`src/rtl/updown_counter_param.sv`:
```
// ============================================================================
// updown_counter_param
// ----------------------------------------------------------------------------
// Purpose:
//   Loadable up/down counter with configurable width, a prescaled step tick
//   and a selectable behaviour at the count boundaries (saturate, wrap or
//   auto-reload from the last loaded value). A one-cycle registered pulse on
//   tc marks every boundary event. Intended as a general timer/event counter
//   whose zero/tc outputs feed control FSMs.
//
// Parameters:
//   WIDTH     counter, load and reload width in bits (>= 2)
//   PRESCALE  step tick period in clock cycles (1 = every cycle, >= 1)
//   MODE      boundary mode: 0 = saturate, 1 = wrap, 2 = auto-reload;
//             any other value behaves as saturate
//
// Ports:
//   clock    in   1      rising-edge clock
//   reset_n  in   1      asynchronous active-low reset
//   in       in   WIDTH  load value, sampled when latch = 1
//   latch    in   1      synchronous load of count and reload register
//   inc      in   1      request a +1 step on the next tick
//   dec      in   1      request a -1 step on the next tick
//   count    out  WIDTH  current count (registered)
//   zero     out  1      count == 0
//   max      out  1      count == all ones
//   tc       out  1      one-cycle boundary event pulse (registered)
// ============================================================================
module updown_counter_param #(
    parameter int WIDTH    = 4,
    parameter int PRESCALE = 1,
    parameter int MODE     = 0
) (
    input  logic             clock,
    input  logic             reset_n,
    input  logic [WIDTH-1:0] in,
    input  logic             latch,
    input  logic             inc,
    input  logic             dec,
    output logic [WIDTH-1:0] count,
    output logic             zero,
    output logic             max,
    output logic             tc
);

    typedef enum logic [1:0] {
        BOUND_SATURATE = 2'd0,
        BOUND_WRAP     = 2'd1,
        BOUND_RELOAD   = 2'd2
    } bound_mode_t;

    // Unsupported MODE values fall back to saturating behaviour.
    localparam bound_mode_t BOUND_MODE = (MODE == 1) ? BOUND_WRAP :
                                         (MODE == 2) ? BOUND_RELOAD :
                                                       BOUND_SATURATE;

    // A one-bit prescaler is kept even when PRESCALE is 1 so the tick
    // comparison below stays uniform; it simply never leaves zero then.
    localparam int PSW = (PRESCALE > 1) ? $clog2(PRESCALE) : 1;
    localparam logic [PSW-1:0]   PRE_LAST  = PSW'(PRESCALE - 1);
    localparam logic [WIDTH-1:0] COUNT_MAX = {WIDTH{1'b1}};

    logic [WIDTH-1:0] reload;
    logic [PSW-1:0]   prescaler;
    logic [WIDTH-1:0] count_nxt;
    logic [WIDTH-1:0] reload_nxt;
    logic [PSW-1:0]   prescaler_nxt;
    logic             tc_nxt;
    logic             tick;
    logic             step;

    // The step tick fires on the last prescaler phase; inc and dec together
    // cancel out and request nothing.
    assign tick = (prescaler == PRE_LAST);
    assign step = tick & (inc ^ dec);

    // Flags are decoded straight from the count register so they move in
    // the same cycle as count without an extra pipeline stage.
    assign zero = (count == '0);
    assign max  = (count == COUNT_MAX);

    // Next-state logic. A load wins over stepping and restarts the prescaler
    // so that the first step after a load always lands a full PRESCALE
    // cycles later. Running past either end raises tc and then applies the
    // selected boundary behaviour instead of the normal +/-1.
    always_comb begin
        count_nxt     = count;
        reload_nxt    = reload;
        prescaler_nxt = tick ? '0 : prescaler + PSW'(1);
        tc_nxt        = 1'b0;

        if (latch) begin
            count_nxt     = in;
            reload_nxt    = in;
            prescaler_nxt = '0;
        end else if (step) begin
            if (inc) begin
                if (count == COUNT_MAX) begin
                    tc_nxt = 1'b1;
                    case (BOUND_MODE)
                        BOUND_WRAP:   count_nxt = '0;
                        BOUND_RELOAD: count_nxt = reload;
                        default:      count_nxt = count;
                    endcase
                end else begin
                    count_nxt = count + WIDTH'(1);
                end
            end else begin
                if (count == '0) begin
                    tc_nxt = 1'b1;
                    case (BOUND_MODE)
                        BOUND_WRAP:   count_nxt = COUNT_MAX;
                        BOUND_RELOAD: count_nxt = reload;
                        default:      count_nxt = count;
                    endcase
                end else begin
                    count_nxt = count - WIDTH'(1);
                end
            end
        end
    end

    // State registers. Reset is asynchronous and clears everything,
    // including the reload value, so a counter in auto-reload mode must be
    // loaded again after reset before it reloads anything but zero.
    always_ff @(posedge clock or negedge reset_n) begin
        if (!reset_n) begin
            count     <= '0;
            reload    <= '0;
            prescaler <= '0;
            tc        <= 1'b0;
        end else begin
            count     <= count_nxt;
            reload    <= reload_nxt;
            prescaler <= prescaler_nxt;
            tc        <= tc_nxt;
        end
    end

endmodule

```
`config.mk`:
```
export PLATFORM = asap7
export DESIGN_NAME = updown_counter_param
export DESIGN_NICKNAME = d
export VERILOG_FILES = /design/src/rtl/updown_counter_param.sv
export SDC_FILE = /design/constraint.sdc
export NUM_CORES = 1
export LEC_CHECK = 0
export ABC_AREA = 1
export BUFFER_PORTS_ARGS = -buffer_cell BUFx2_ASAP7_75t_R
export CAP_MARGIN = 15
export CORE_UTILIZATION = 38
export CORNER = WC
export CTS_BUF_LIST = BUFx8_ASAP7_75t_R
export DETAILED_ROUTE_END_ITERATION = 12
export GPL_ROUTABILITY_DRIVEN = 0
export GPL_TIMING_DRIVEN = 0
export PLACE_DENSITY_LB_ADDON = 0.08
export SLEW_MARGIN = 20
export SYNTH_ARGS = -nofsm -noshare
export SYNTH_HDL_FRONTEND = slang
export SYNTH_SLANG_ARGS = --single-unit
```
`constraint.sdc`:
```
# times in ps, capacitances in fF
create_clock -name clock -period 910 [get_ports clock]
set_clock_uncertainty 15 [all_clocks]
set_input_delay 91 -clock clock [delete_from_list [all_inputs] [get_ports clock]]
set_output_delay 91 -clock clock [all_outputs]
set_load 0.5 [all_outputs]
```
-- Word level (Yosys, flattened, before mapping)
Index checks and enable logic that the tools add are counted.
- add/sub/neg operators: 3
- equality and inequality tests: 3
- muxes and demuxes: 12
- bitwise operators: 3
- reduce and logical (&&, ||, !) cells: 3
- operators by type and width (cell ; number):
    $mux W4 ; 5
    $mux W1 ; 7
    $ne A3 B3 Y1 const B ; 2
    $add A4 B1 Y4 const B ; 1
    $eq A4 B4 Y1 const B ; 1
    $logic_not A4 Y1 ; 1
    $sub A4 B1 Y4 const B ; 1
    $reduce_and A3 Y1 ; 1
    $reduce_bool A2 Y1 ; 1
    $add A1 B1 Y1 const B ; 1
    $and A1 B1 Y1 ; 1
    $not A1 Y1 ; 1
    $xor A1 B1 Y1 ; 1
- bits in registers: 6
- word-level logic and storage cells: 27

-- Logic depth before layout (Yosys ltp)
Gate-level depths: netlist (run 1).
- depth after elaboration: 5
- mapped depth: 7
- depth with buffers taken out: 7

-- Worst setup path before layout (run 1)
OpenSTA, ideal clock, no wires.
- kind: reg2reg
- start point: register count[0]
- end point: register count[1]
- arrival time: 332.9 ps
- slack: 526.8 ps
- stages on the path, launching flop included: 7
- buffers on the path: 0
- period minus slack after synthesis: 383.2 ps
- cell sequence: DFFASRHQNx1 > INVx2 > FAx1 > NOR2x1 > AO21x1 > AOI21x1 > NOR2x2
- cells in the longest elaborated chain, start to end: 5
- RTL lines (what ; RTL line ; source):
    from (decl) ; 40 ; output logic [WIDTH-1:0] count,
    from (signal assigned) ; 133 ; count <= count_nxt;
    $sub A4 B1 Y4 / $add A4 B1 Y4 (equally long branches) ; 117, 106 ;
    $mux W4, on equally long branches ; 109, 98 ;
    $mux W4 ; 97 ; if (inc) begin
    $mux W4 ; 96 ; end else if (step) begin
    $mux W4 ; 92 ; if (latch) begin
Several ways; a longest one is shown, not always the timed one. The select of a mux whose other input is x is not followed.
A chain may end at the register's enable or synchronous reset.

-- Worst setup path after layout (run 1)
Ends and elaborated chain as after synthesis.

==> impl_results.md, run 1 <==
- Run status: complete, no violations
- Count of buffering cells on the critical path with inverters included: 1
- Total of buffers placed on input and output ports: 13
- HPWL after detailed placement: 116 µm
- Synthesized area per cell: 0.122 µm²
- Final worst path period need: between 400 and 500 ps
- Dpl ws: slightly above 500 ps
- Final routed DRC violation total: 0
- Leftover overflow at the end of global routing: 0
- Number of register bits inferred by synthesis: 5
- Total routing usage reported by global routing: 0.0442
- Critical path class: flip-flop to flip-flop
- Origin of the worst setup path: count[0]$_DFFE_PN0P_
- Cell variety after synth: 21
- Warning count from the yosys run: 1
- Quantity of hold-fixing buffers added after cts: 0
- Final WL: 136 µm
- Master cell of the clock root buffer: BUFx8_ASAP7_75t_R
- Register area: 1.90 µm²
- Net switching power figure: around 0.012 mW
- Fmax: between 2000 and 2500 MHz
- Required @ worst endpoint: 922 ps
- Number of levels the H-tree was split into: 1
- Switching portion of total power: 0.365
- Final nets: 97
- Most common cell after layout, fill and taps aside: BUFx2_ASAP7_75t_R
- Core Rows: 16
- Via density: 4.91
- Multi-input logic area: between 5 and 6 µm²
- Start of the worst register-to-register path: count[0]$_DFFE_PN0P_
- Worst max-slew margin expressed relative to the limit: 0.654
- Endpoint arrival time on the critical path: 418 ps
- Gate count of the mapped netlist: 65
- TritonCTS clock tree: done
- Number of detailed-routing iterations run before antenna repair: 1
- Share of layout cells above drive strength 1: 0.372
- Max-capacitance violation count: 0
- Startpoint kind of the worst setup timing path: flip-flop
- Cell-internal power: around 0.020 mW
- Synthesis-to-layout area growth: 33.1%
- Largest net degree at the start of global routing: 10
- Number of global-route vias before repair: ~600
- Slew of the pin with the lowest slew margin: 111 ps
- Cell-by-cell listing of the critical path: INVx2 > FAx1 > NOR2x1 > AO21x1 > AOI21x1 > NOR2x2
- Worst VDD drop: 0.000942 V
- Final setup fails: 0
- Share of power burned in registers: 0.223
- Ports placed on the boundary: 16
- Cell leakage power: 95.6 nW
- Critical-path maximum fanout: 5
- Combined area of all synthesized cells: 7.93 µm²
- Final number of hold-violating endpoints: 0
- Critical path's largest stage delay: 126 ps
- Highest-count cells in the layout ignoring fill and taps: BUFx2_ASAP7_75t_R, INVx1_ASAP7_75t_R, OAI21x1_ASAP7_75t_R
- Final antenna-violating net count: 0
- Fill cell total of the finished layout: between 100 and 150
- Source-to-sink clock delay at the later pin of the worst-skew pair: 58 ps
- Worst setup slack after layout: 504 ps
- Post-CTS setup buffers: 0
- Sequential element share of the synthesized area: 0.239
- Vias: between 500 and 600
- CP endpoint kind: flip-flop
- Final total negative setup slack: 0 ps
- Part of the power in the clock network: 0.352
- Drt initial violations: 0
- TritonCTS buffer count: 3
- Power per unit of standard cell area: 3000 nW/µm²
- Clock sinks: 5
- Gate family responsible for the most delay along the worst path: flip-flops
- Cell at the slowest stage of the critical path: DFFASRHQNx1_ASAP7_75t_R
- Global-route wire length before repair: 236 µm
- Per-cell routed wire length: 1.15 µm
- Area of the die: roughly 43 µm²
- Antenna Cells: 0
- Die X: 6.57 µm
- Final period util: 0.446
- Final count of pins violating max slew: 0
- Gate power share: 0.426
- Placeable Area: 19.6 µm²
- Clk pin slew, worst setup/hold paths: 14 ps
- Effective utilization at floorplan: 0.405
- Die extent in y: between 6 and 7 µm
- Post-cts repair resize count: 0
- Maximum buffer depth of the clock tree: 2
- Hold Path Class: primary input to asynchronous set/reset pin
- Unrepaired setup endpoints after global routing: no
==> cells in the mapped netlist <==
cell	instances	area, µm²
AND2x2_ASAP7_75t_R	4	0.350
AND4x1_ASAP7_75t_R	1	0.102
AO21x1_ASAP7_75t_R	3	0.262
AOI21x1_ASAP7_75t_R	7	0.816
BUFx2_ASAP7_75t_R	1	0.0729
BUFx6f_ASAP7_75t_R	1	0.146
DFFASRHQNx1_ASAP7_75t_R	5	1.90
FAx1_ASAP7_75t_R	1	0.204
INVx1_ASAP7_75t_R	9	0.394
INVx2_ASAP7_75t_R	3	0.175
INVx5_ASAP7_75t_R	1	0.102
NAND2x1_ASAP7_75t_R	5	0.437
NAND2x2_ASAP7_75t_R	2	0.292
NAND3x1_ASAP7_75t_R	4	0.642
NOR2x1_ASAP7_75t_R	4	0.350
NOR2x2_ASAP7_75t_R	2	0.292
OAI21x1_ASAP7_75t_R	8	0.933
OR2x2_ASAP7_75t_R	1	0.0875
TIEHIx1_ASAP7_75t_R	1	0.0437
XOR2x1_ASAP7_75t_R	1	0.175
XOR2x2_ASAP7_75t_R	1	0.160
==> path summary, 6_finish.rpt <==
check / to / slack (ps) / cells after the start
worst max-delay path: count[1]$_DFFE_PN0P_ / 504 / 6
worst min-delay path: tc$_DFF_PN0_ / 13 / 1
worst max register to register: count[1]$_DFFE_PN0P_ / 504 / 6
worst min register to register: count[0]$_DFFE_PN0P_ / 97 / 1
max in group asynchronous: count[1]$_DFFE_PN0P_ / 856 / 1
min in group clock: tc$_DFF_PN0_ / 69 / 3
==> logic make-up after synthesis <==
logic type / synth area share
other: 0.00551
buffers and inverters: 0.112
adders and majority gates: 0.0257
AOI/OAI and AO/OA: 0.254
and+or+nand+nor: 0.322
xor gates and xnor gates: 0.0423
DFF: 0.239
==> power by group through the flow <==
stage,Sequential [mW],Clock [mW],Combinational (mW)
finish,0.00705,0.0111,0.0135
global route,0.00716,0.0114,0.0143
CTS,0.00708,0.0112,0.0136
detailed placement,0.00714,0,0.0136
global placement,0.00716,0,0.0135
floorplan,0.00692,0,0.0110
==> sequential cells by signal, indices dropped and copies added, names as in the netlist <==
signal	count
count	4
tc	1
==> per-layer routing <==
metal / GRT usage / vias to the layer above / wire length [µm]
M7: 0 / - / 0
M6: 0 / 0 / 0
M5: 0.0122 / 0 / 5
M4: 0.0277 / 9 / 12
M3: 0.0905 / 24 / 67
M2: 0.0854 / 310 / 50
M1: - / 236 / -
==> area by class of cell <==
cell class                 count  area share
tap                           32      0.0884
multi-input combinational     44       0.483
clock inverter                 1     0.00414
clock buffer                   3      0.0497
inverter                      13      0.0635
sequential                     5       0.180
buffer                         2      0.0207
timing repair buffer          13      0.0898
tie                            5      0.0207
==> stage by stage <==
stage               hold slack, ps  power, mW  cell area, µm²   util  cells
floorplan                     47.8     0.0180            8.11      -     69
global placement              73.1     0.0207            9.99  0.510    114
detailed placement            73.3     0.0207            9.99  0.510    114
CTS                           12.8     0.0319            10.6  0.539    118
global route                  14.4     0.0329            10.6  0.539    118
finish                        12.7     0.0316            10.6  0.539    118
Power figures use the tool's default switching activity.
==> run 2: changes to the inputs <==
- clock period: 910 -> 360 ps (I/O delays scaled with it)
==> impl_results.md, run 2 (same netlist as run 1, synthesis figures left out) <==
- Run status: complete, no violations
- Total of buffers placed on input and output ports: 13 (unchanged)
- Leftover overflow at the end of global routing: 0 (unchanged)
- Power per unit of standard cell area: 7530 nW/µm² (+150%)
- Core Rows: 16 (unchanged)
- Power consumption: 0.0862 mW (+170%)
- Most common cell after layout, fill and taps aside: BUFx2_ASAP7_75t_R
- TritonCTS buffer count: 3 (unchanged)
- Share of layout cells above drive strength 1: 0.468 (+0.0960)
- Largest net degree at the start of global routing: 10 (unchanged)
- Startpoint kind of the worst setup timing path: flip-flop
- Number of levels the H-tree was split into: 1 (unchanged)
- Die extent in y: 6.57 µm (unchanged)
- Fraction of M4 tracks used by global routing: 0.0228 (-0.00495)
- Busiest layer in global routing: M3
- Hold Path Class: primary input to asynchronous set/reset pin
- Part of the power in the clock network: 0.326 (-0.026)
- Worst Hold Margin: 4.07 ps (-8.67 ps)
- Fraction of the core area covered by cells at the end of the flow: 0.584 (+0.0454)
- Final period util: 0.991
- Register ranked first by flip-flop count: count
- Total routing usage reported by global routing: 0.0474 (+0.00328)
- TritonCTS clock tree: done
- Clock sinks: 5 (unchanged)
- Cell-by-cell listing of the critical path: NAND2x1 > NOR2x1 > BUFx2
- Grt M2 use: 0.0925 (+0.00712)
- Highest-count cells in the layout ignoring fill and taps: BUFx2_ASAP7_75t_R, INVx1_ASAP7_75t_R, OAI21x1_ASAP7_75t_R
- Number of global-route vias before repair: 608 (+2.2%)
- Critical-path maximum fanout: 5 (unchanged)
- M3 Resource Use GR: 0.0988 (+0.00830)
- Final setup fails: 0 (unchanged)
- Vias: 613 (+5.9%)
- Gate family responsible for the most delay along the worst path: flip-flops
- Final WL: 145 µm (+6.6%)
- Cell at the slowest stage of the critical path: DFFASRHQNx1_ASAP7_75t_R
- Gate power share: 0.475 (+0.049)
- Final number of hold-violating endpoints: 0 (unchanged)
- Largest registers: count: 4 flops, tc: 1 flops
- Final count of pins violating max slew: 0 (unchanged)
- Final total negative setup slack: 0 ps (unchanged)
- Post-route insts no fill: 126 (+6.8%)
- Number of flip-flops in the largest register: 4 (unchanged)
- Slew of the pin with the lowest slew margin: 104 ps (-6.66 ps)
- Source-to-sink clock delay at the later pin of the worst-skew pair: 57 ps (about the same)
- Final antenna-violating net count: 0 (unchanged)
- Effective utilization at floorplan: 0.405 (unchanged)
- Die X: 6.57 µm (unchanged)
- Clk pin slew, worst setup/hold paths: 14 ps (about the same)
- Synthesis-to-layout area growth: 44.3%
- Area of the die: 43.1 µm² (unchanged)
- Cell leakage power: 110 nW (+15%)
- Cell Count Post-Placement: 114 (unchanged)
- Required @ worst endpoint: 309 ps (-613 ps)
- CP endpoint kind: primary output
- Worst max-slew margin expressed relative to the limit: 0.675 (+0.0208)
- Drt initial violations: 9 (+9)
- Placeable Area: 19.6 µm² (unchanged)
- Critical path class: flip-flop to primary output
- Unrepaired setup endpoints after global routing: yes
- Number of detailed-routing iterations run before antenna repair: 2 (+1)
- Final routed DRC violation total: 0 (unchanged)
- Max-capacitance violation count: 0 (unchanged)
- Maximum buffer depth of the clock tree: 2 (unchanged)
- Final worst path period need: 357 ps
- Final nets: 105 (+8.2%)
- Cell-internal power: 0.0547 mW (+170%)
- Fill cell total of the finished layout: 123 (-7.5%)
- Fmax: around 2800 MHz
- Endpoint arrival time on the critical path: 306 ps (-112 ps)
- Global-route wire length before repair: 251 µm (+6.4%)
- Critical path's largest stage delay: 128 ps (+2 ps)
- HPWL after detailed placement: 120 µm (+4.2%)
- Share of power burned in registers: 0.199 (-0.024)
- Ports placed on the boundary: 16 (unchanged)
- Via density: 4.87 (-0.85%)
- Switching portion of total power: 0.364 (-0.00109)
- Worst VDD drop: 0.00271 V (+190%)
- Count of buffering cells on the critical path with inverters included: 1 (unchanged)
- Antenna Cells: 0 (unchanged)
- Net switching power figure: 0.0314 mW (+170%)
- Master cell of the clock root buffer: BUFx8_ASAP7_75t_R
- Per-cell routed wire length: 1.15 µm (-0.15%)
-- run 2: cell types whose count changed in the layout (fill, tap and decap cells not counted) --
cell,change
INVx1_ASAP7_75t_R,-2
BUFx2_ASAP7_75t_R,+5
INVx2_ASAP7_75t_R,+2
BUFx3_ASAP7_75t_R,+1
NOR2x2_ASAP7_75t_R,+2
BUFx6f_ASAP7_75t_R,+2
NOR2x1_ASAP7_75t_R,-2
-- run 2: metal layers --
metal	wire (µm)	vias up	share of wire
M2	53	319	0.37
M3	72	33	0.50
M5	7	0	0.048
M7	0	-	0
M4	12	9	0.083
M6	0	0	0
M1	-	252	-
-- run 2: what timing repair did --
action / in CTS / in global routing
setup endpoints to repair: 3 / 3
gates resized for setup: 1 / 3
hold buffers: 2 / 0
setup buffers: 6 / 0
hold endpoints to repair: 5 / 0
pin swaps: 3 / 4
-- run 2: worst min-delay path, cell delays in order --
cell,delay (ps)
BUFx2_ASAP7_75t_R,19
BUFx2_ASAP7_75t_R,23
BUFx2_ASAP7_75t_R,33
-- run 2: path summary, 6_finish.rpt --
path,from,endpoint,slack [ps],depth (start not counted)
max,count[2]$_DFFE_PN0P_,zero,3,3
min,reset_n,tc$_DFF_PN0_,4,3
max reg2reg,count[0]$_DFFE_PN0P_,count[1]$_DFFE_PN0P_,4,8
min reg2reg,count[1]$_DFFE_PN0P_,count[1]$_DFFE_PN0P_,109,3
max in group asynchronous,reset_n,count[0]$_DFFE_PN0P_,313,3
min in group clock,dec,tc$_DFF_PN0_,15,3
-- run 2: area by class of cell --
cell class | count | area, µm² | area share
multi-input combinational | 44 | 5.22 | 0.456
sequential | 5 | 1.90 | 0.166
timing repair buffer | 21 | 1.69 | 0.148
tap | 32 | 0.933 | 0.0815
inverter | 13 | 0.700 | 0.0611
clock buffer | 3 | 0.525 | 0.0459
buffer | 2 | 0.219 | 0.0191
tie | 5 | 0.219 | 0.0191
clock inverter | 1 | 0.0437 | 0.00382
-- run 2: per-stage QoR --
| step | setup WS (ps) | area (µm²) |
|---|---|---|
| final | 3.15 | 11.4 |
| after global routing | -17.5 | 11.4 |
| after detailed placement | -51.2 | 9.99 |
| after CTS | -0.885 | 11.3 |
| after global placement | -47.2 | 9.99 |
| after floorplan | -19.4 | 8.11 |
-- run 2: power by group through the flow --
stage | combinational (mW) | sequential (mW) | clock (mW)
after floorplan | 0.0277 | 0.0175 | 0
after global placement | 0.0340 | 0.0181 | 0
final | 0.0409 | 0.0172 | 0.0281
after CTS | 0.0404 | 0.0169 | 0.0282
after detailed placement | 0.0343 | 0.0181 | 0
after global routing | 0.0434 | 0.0175 | 0.0292
==> run 3: changes to the inputs <==
- GPL_TIMING_DRIVEN: 0 -> 1
==> impl_results.md, run 3 (same netlist as run 1, synthesis figures left out) <==
- Part of the power in the clock network: 0.320 (-0.006)
- Worst reg2reg setup slack: -4 ps (-8 ps)
- Cell with the most instances on the worst path: AOI21x1_ASAP7_75t_R
- Placement Cell Area: 10.9 µm² (+8.8%)
- Largest net degree at the start of global routing: 10 (unchanged)
- Origin of the worst setup path: count[0]$_DFFE_PN0P_
- Gate power share: 0.495 (+0.020)
- Die X: 6.57 µm (unchanged)
- Clk pin slew, worst setup/hold paths: 14 ps (about the same)
- Final count of pins violating max slew: 0 (unchanged)
- Cell at the slowest stage of the critical path: DFFASRHQNx1_ASAP7_75t_R
- Master cell of the clock root buffer: BUFx8_ASAP7_75t_R
- Maximum buffer depth of the clock tree: 2 (unchanged)
- Cell Count Post-Placement: 127 (+11%)
- Antenna Cells: 0 (unchanged)
- R2r worst-path depth: 7 (-1)
- Slew of the pin with the lowest slew margin: 82.3 ps (-21.8 ps)
- Final nets: 116 (+10%)
- Ports placed on the boundary: 16 (unchanged)
- Start of the worst register-to-register path: count[0]$_DFFE_PN0P_
- Critical path class: flip-flop to flip-flop
- Final WL: 146 µm (+0.69%)
- Number of levels the H-tree was split into: 1 (unchanged)
- Share of power burned in registers: 0.185 (-0.014)
- Critical-path maximum fanout: 4 (-1)
- Critical path's largest stage delay: 111 ps (-17 ps)
- Max-capacitance violation count: 0 (unchanged)
- Final period util: 1.01 (+0.0191)
- Final setup fails: 4 (+4)
- Post-layout instance area: 11.9 µm² (+4.3%)
- Worst setup slack after layout: -3.74 ps (-6.89 ps)
- Run status: complete, but fails checks
- Hold Path Class: primary input to asynchronous set/reset pin
- Fmax: 2750 MHz (-1.9%)
- Power consumption: 0.0886 mW (+2.8%)
- Placeable Area: 19.6 µm² (unchanged)
- Global-route wire length before repair: 255 µm (+1.6%)
- Failing checks: negative setup slack
- Effective utilization at floorplan: 0.405 (unchanged)
- Final antenna-violating net count: 0 (unchanged)
- Final number of hold-violating endpoints: 0 (unchanged)
- Total routing usage reported by global routing: 0.0474 (about the same)
- Final routed DRC violation total: 0 (unchanged)
- Register ranked first by flip-flop count: count
- Post-route insts no fill: 137 (+8.7%)
- Net switching power figure: 0.0313 mW (-0.30%)
- Share of layout cells above drive strength 1: 0.495 (+0.0272)
- Core Rows: 16 (unchanged)
- Switching portion of total power: 0.353 (-0.0111)
- Clock sinks: 5 (unchanged)
- Area of the die: 43.1 µm² (unchanged)
- Per-cell routed wire length: 1.07 µm (-7.4%)
- Power per unit of standard cell area: 7420 nW/µm² (-1.4%)
- Final worst path period need: 364 ps (+6.89 ps)
- Highest-count cells in the layout ignoring fill and taps: BUFx2_ASAP7_75t_R, INVx1_ASAP7_75t_R, OAI21x1_ASAP7_75t_R
- Via density: 4.61 (-5.3%)
- Number of detailed-routing iterations run before antenna repair: 2 (unchanged)
- CP endpoint kind: flip-flop
- Required @ worst endpoint: 371 ps (+62 ps)
- Endpoint arrival time on the critical path: 375 ps (+69 ps)
- Final total negative setup slack: -13.0 ps (-13.0 ps)
- Most common cell after layout, fill and taps aside: BUFx2_ASAP7_75t_R
- Startpoint kind of the worst setup timing path: flip-flop
- Cell-internal power: 0.0572 mW (+4.6%)
- Largest registers: count: 4 flops, tc: 1 flops
- R2r endpoint: count[2]$_DFFE_PN0P_
- Synthesis-to-layout area growth: 50.5%
- Worst max-slew margin expressed relative to the limit: 0.743 (+0.0681)
- Number of flip-flops in the largest register: 4 (unchanged)
- Drt initial violations: 10 (+1)
- Number of global-route vias before repair: 661 (+8.7%)
- TritonCTS buffer count: 3 (unchanged)
- Source-to-sink clock delay at the later pin of the worst-skew pair: 58 ps (about the same)
- TritonCTS clock tree: done
- Worst VDD drop: 0.00242 V (-11%)
- Die extent in y: 6.57 µm (unchanged)
- HPWL after detailed placement: 126 µm (+4.4%)
- Vias: 631 (+2.9%)
- Total of buffers placed on input and output ports: 15 (+2)
- Worst Hold Margin: 3.40 ps (-0.663 ps)
- Unrepaired setup endpoints after global routing: yes
- CP Capture Point: count[2]$_DFFE_PN0P_
- Cell-by-cell listing of the critical path: BUFx3 > NAND2x2 > BUFx2 > OAI21x1 > AOI21x1 > AOI21x1 > NAND2x1
- Leftover overflow at the end of global routing: 0 (unchanged)
- Cell leakage power: 115 nW (+4.3%)
-- run 3: cell types whose count changed in the layout (fill, tap and decap cells not counted), sizes merged --
cell / delta
BUF: +11
-- run 3: worst max-delay path: cells and delay by family (launching register included) --
kind,cells,cell delay [ps]
DFF,1,111
and+or+nand+nor,2,39
AOI/OAI and AO/OA,3,85
buffers and inverters,2,81
-- run 3: layout make-up --
cell class / instances / area [µm²]
clock buffers: 3 / 0.525
clock inverters: 1 / 0.0437
fillers: 126 / 7.65
inverters: 13 / 0.685
multi-input cells: 44 / 5.10
flip-flops and latches: 5 / 1.90
well taps: 32 / 0.933
tie cells: 5 / 0.219
repair buffers: 34 / 2.54
-- run 3: worst min path at each step --
stage / startpoint / to / slack, ps / cells after the start
finish: reset_n / count[2]$_DFFE_PN0P_ / 3 / 3
global route: reset_n / count[0]$_DFFE_PN0P_ / 6 / 3
CTS: reset_n / tc$_DFF_PN0_ / 2 / 3
detailed placement: reset_n / tc$_DFF_PN0_ / 18 / 1
global placement: reset_n / count[3]$_DFFE_PN0P_ / 18 / 1
floorplan: reset_n / count[0]$_DFFE_PN0P_ / -7 / 0
-- run 3: power groups by stage --
stage | Sequential (mW) | Clock [mW] | Combinational (mW)
2_1_floorplan | 0.0175 | 0 | 0.0277
3_3_place_gp | 0.0169 | 0 | 0.0413
3_5_place_dp | 0.0169 | 0 | 0.0414
4_1_cts | 0.0167 | 0.0285 | 0.0423
5_1_grt | 0.0167 | 0.0293 | 0.0464
6_report | 0.0164 | 0.0283 | 0.0439
-- run 3: stage by stage --
| stage | setup WS (ps) | utilization |
|---|---|---|
| after CTS | -7.11 | 0.594 |
| after global routing | -20.0 | 0.609 |
| final | -3.74 | 0.609 |
| after global placement | -6.89 | 0.554 |
| after detailed placement | -9.56 | 0.554 |
| after floorplan | -19.4 | - |
-- run 3: routing by layer --
metal / up-vias / global-route usage / wire [µm]
M1: 273 / - / -
M2: 324 / 0.0962 / 54
M3: 25 / 0.0965 / 72
M4: 9 / 0.0188 / 12
M5: 0 / 0.0203 / 6
M6: 0 / 0 / 0
M7: - / 0 / 0
-- run 3: timing repair --
| action | 4_1_cts | 5_1_grt |
|---|---|---|
| hold buffers | 2 | 0 |
| endpoints found under the hold margin | 5 | 0 |
| pin swaps | 3 | 7 |
| endpoints found under the setup margin | 3 | 7 |
| resized for setup | 0 | 3 |
| setup buffers | 1 | 3 |
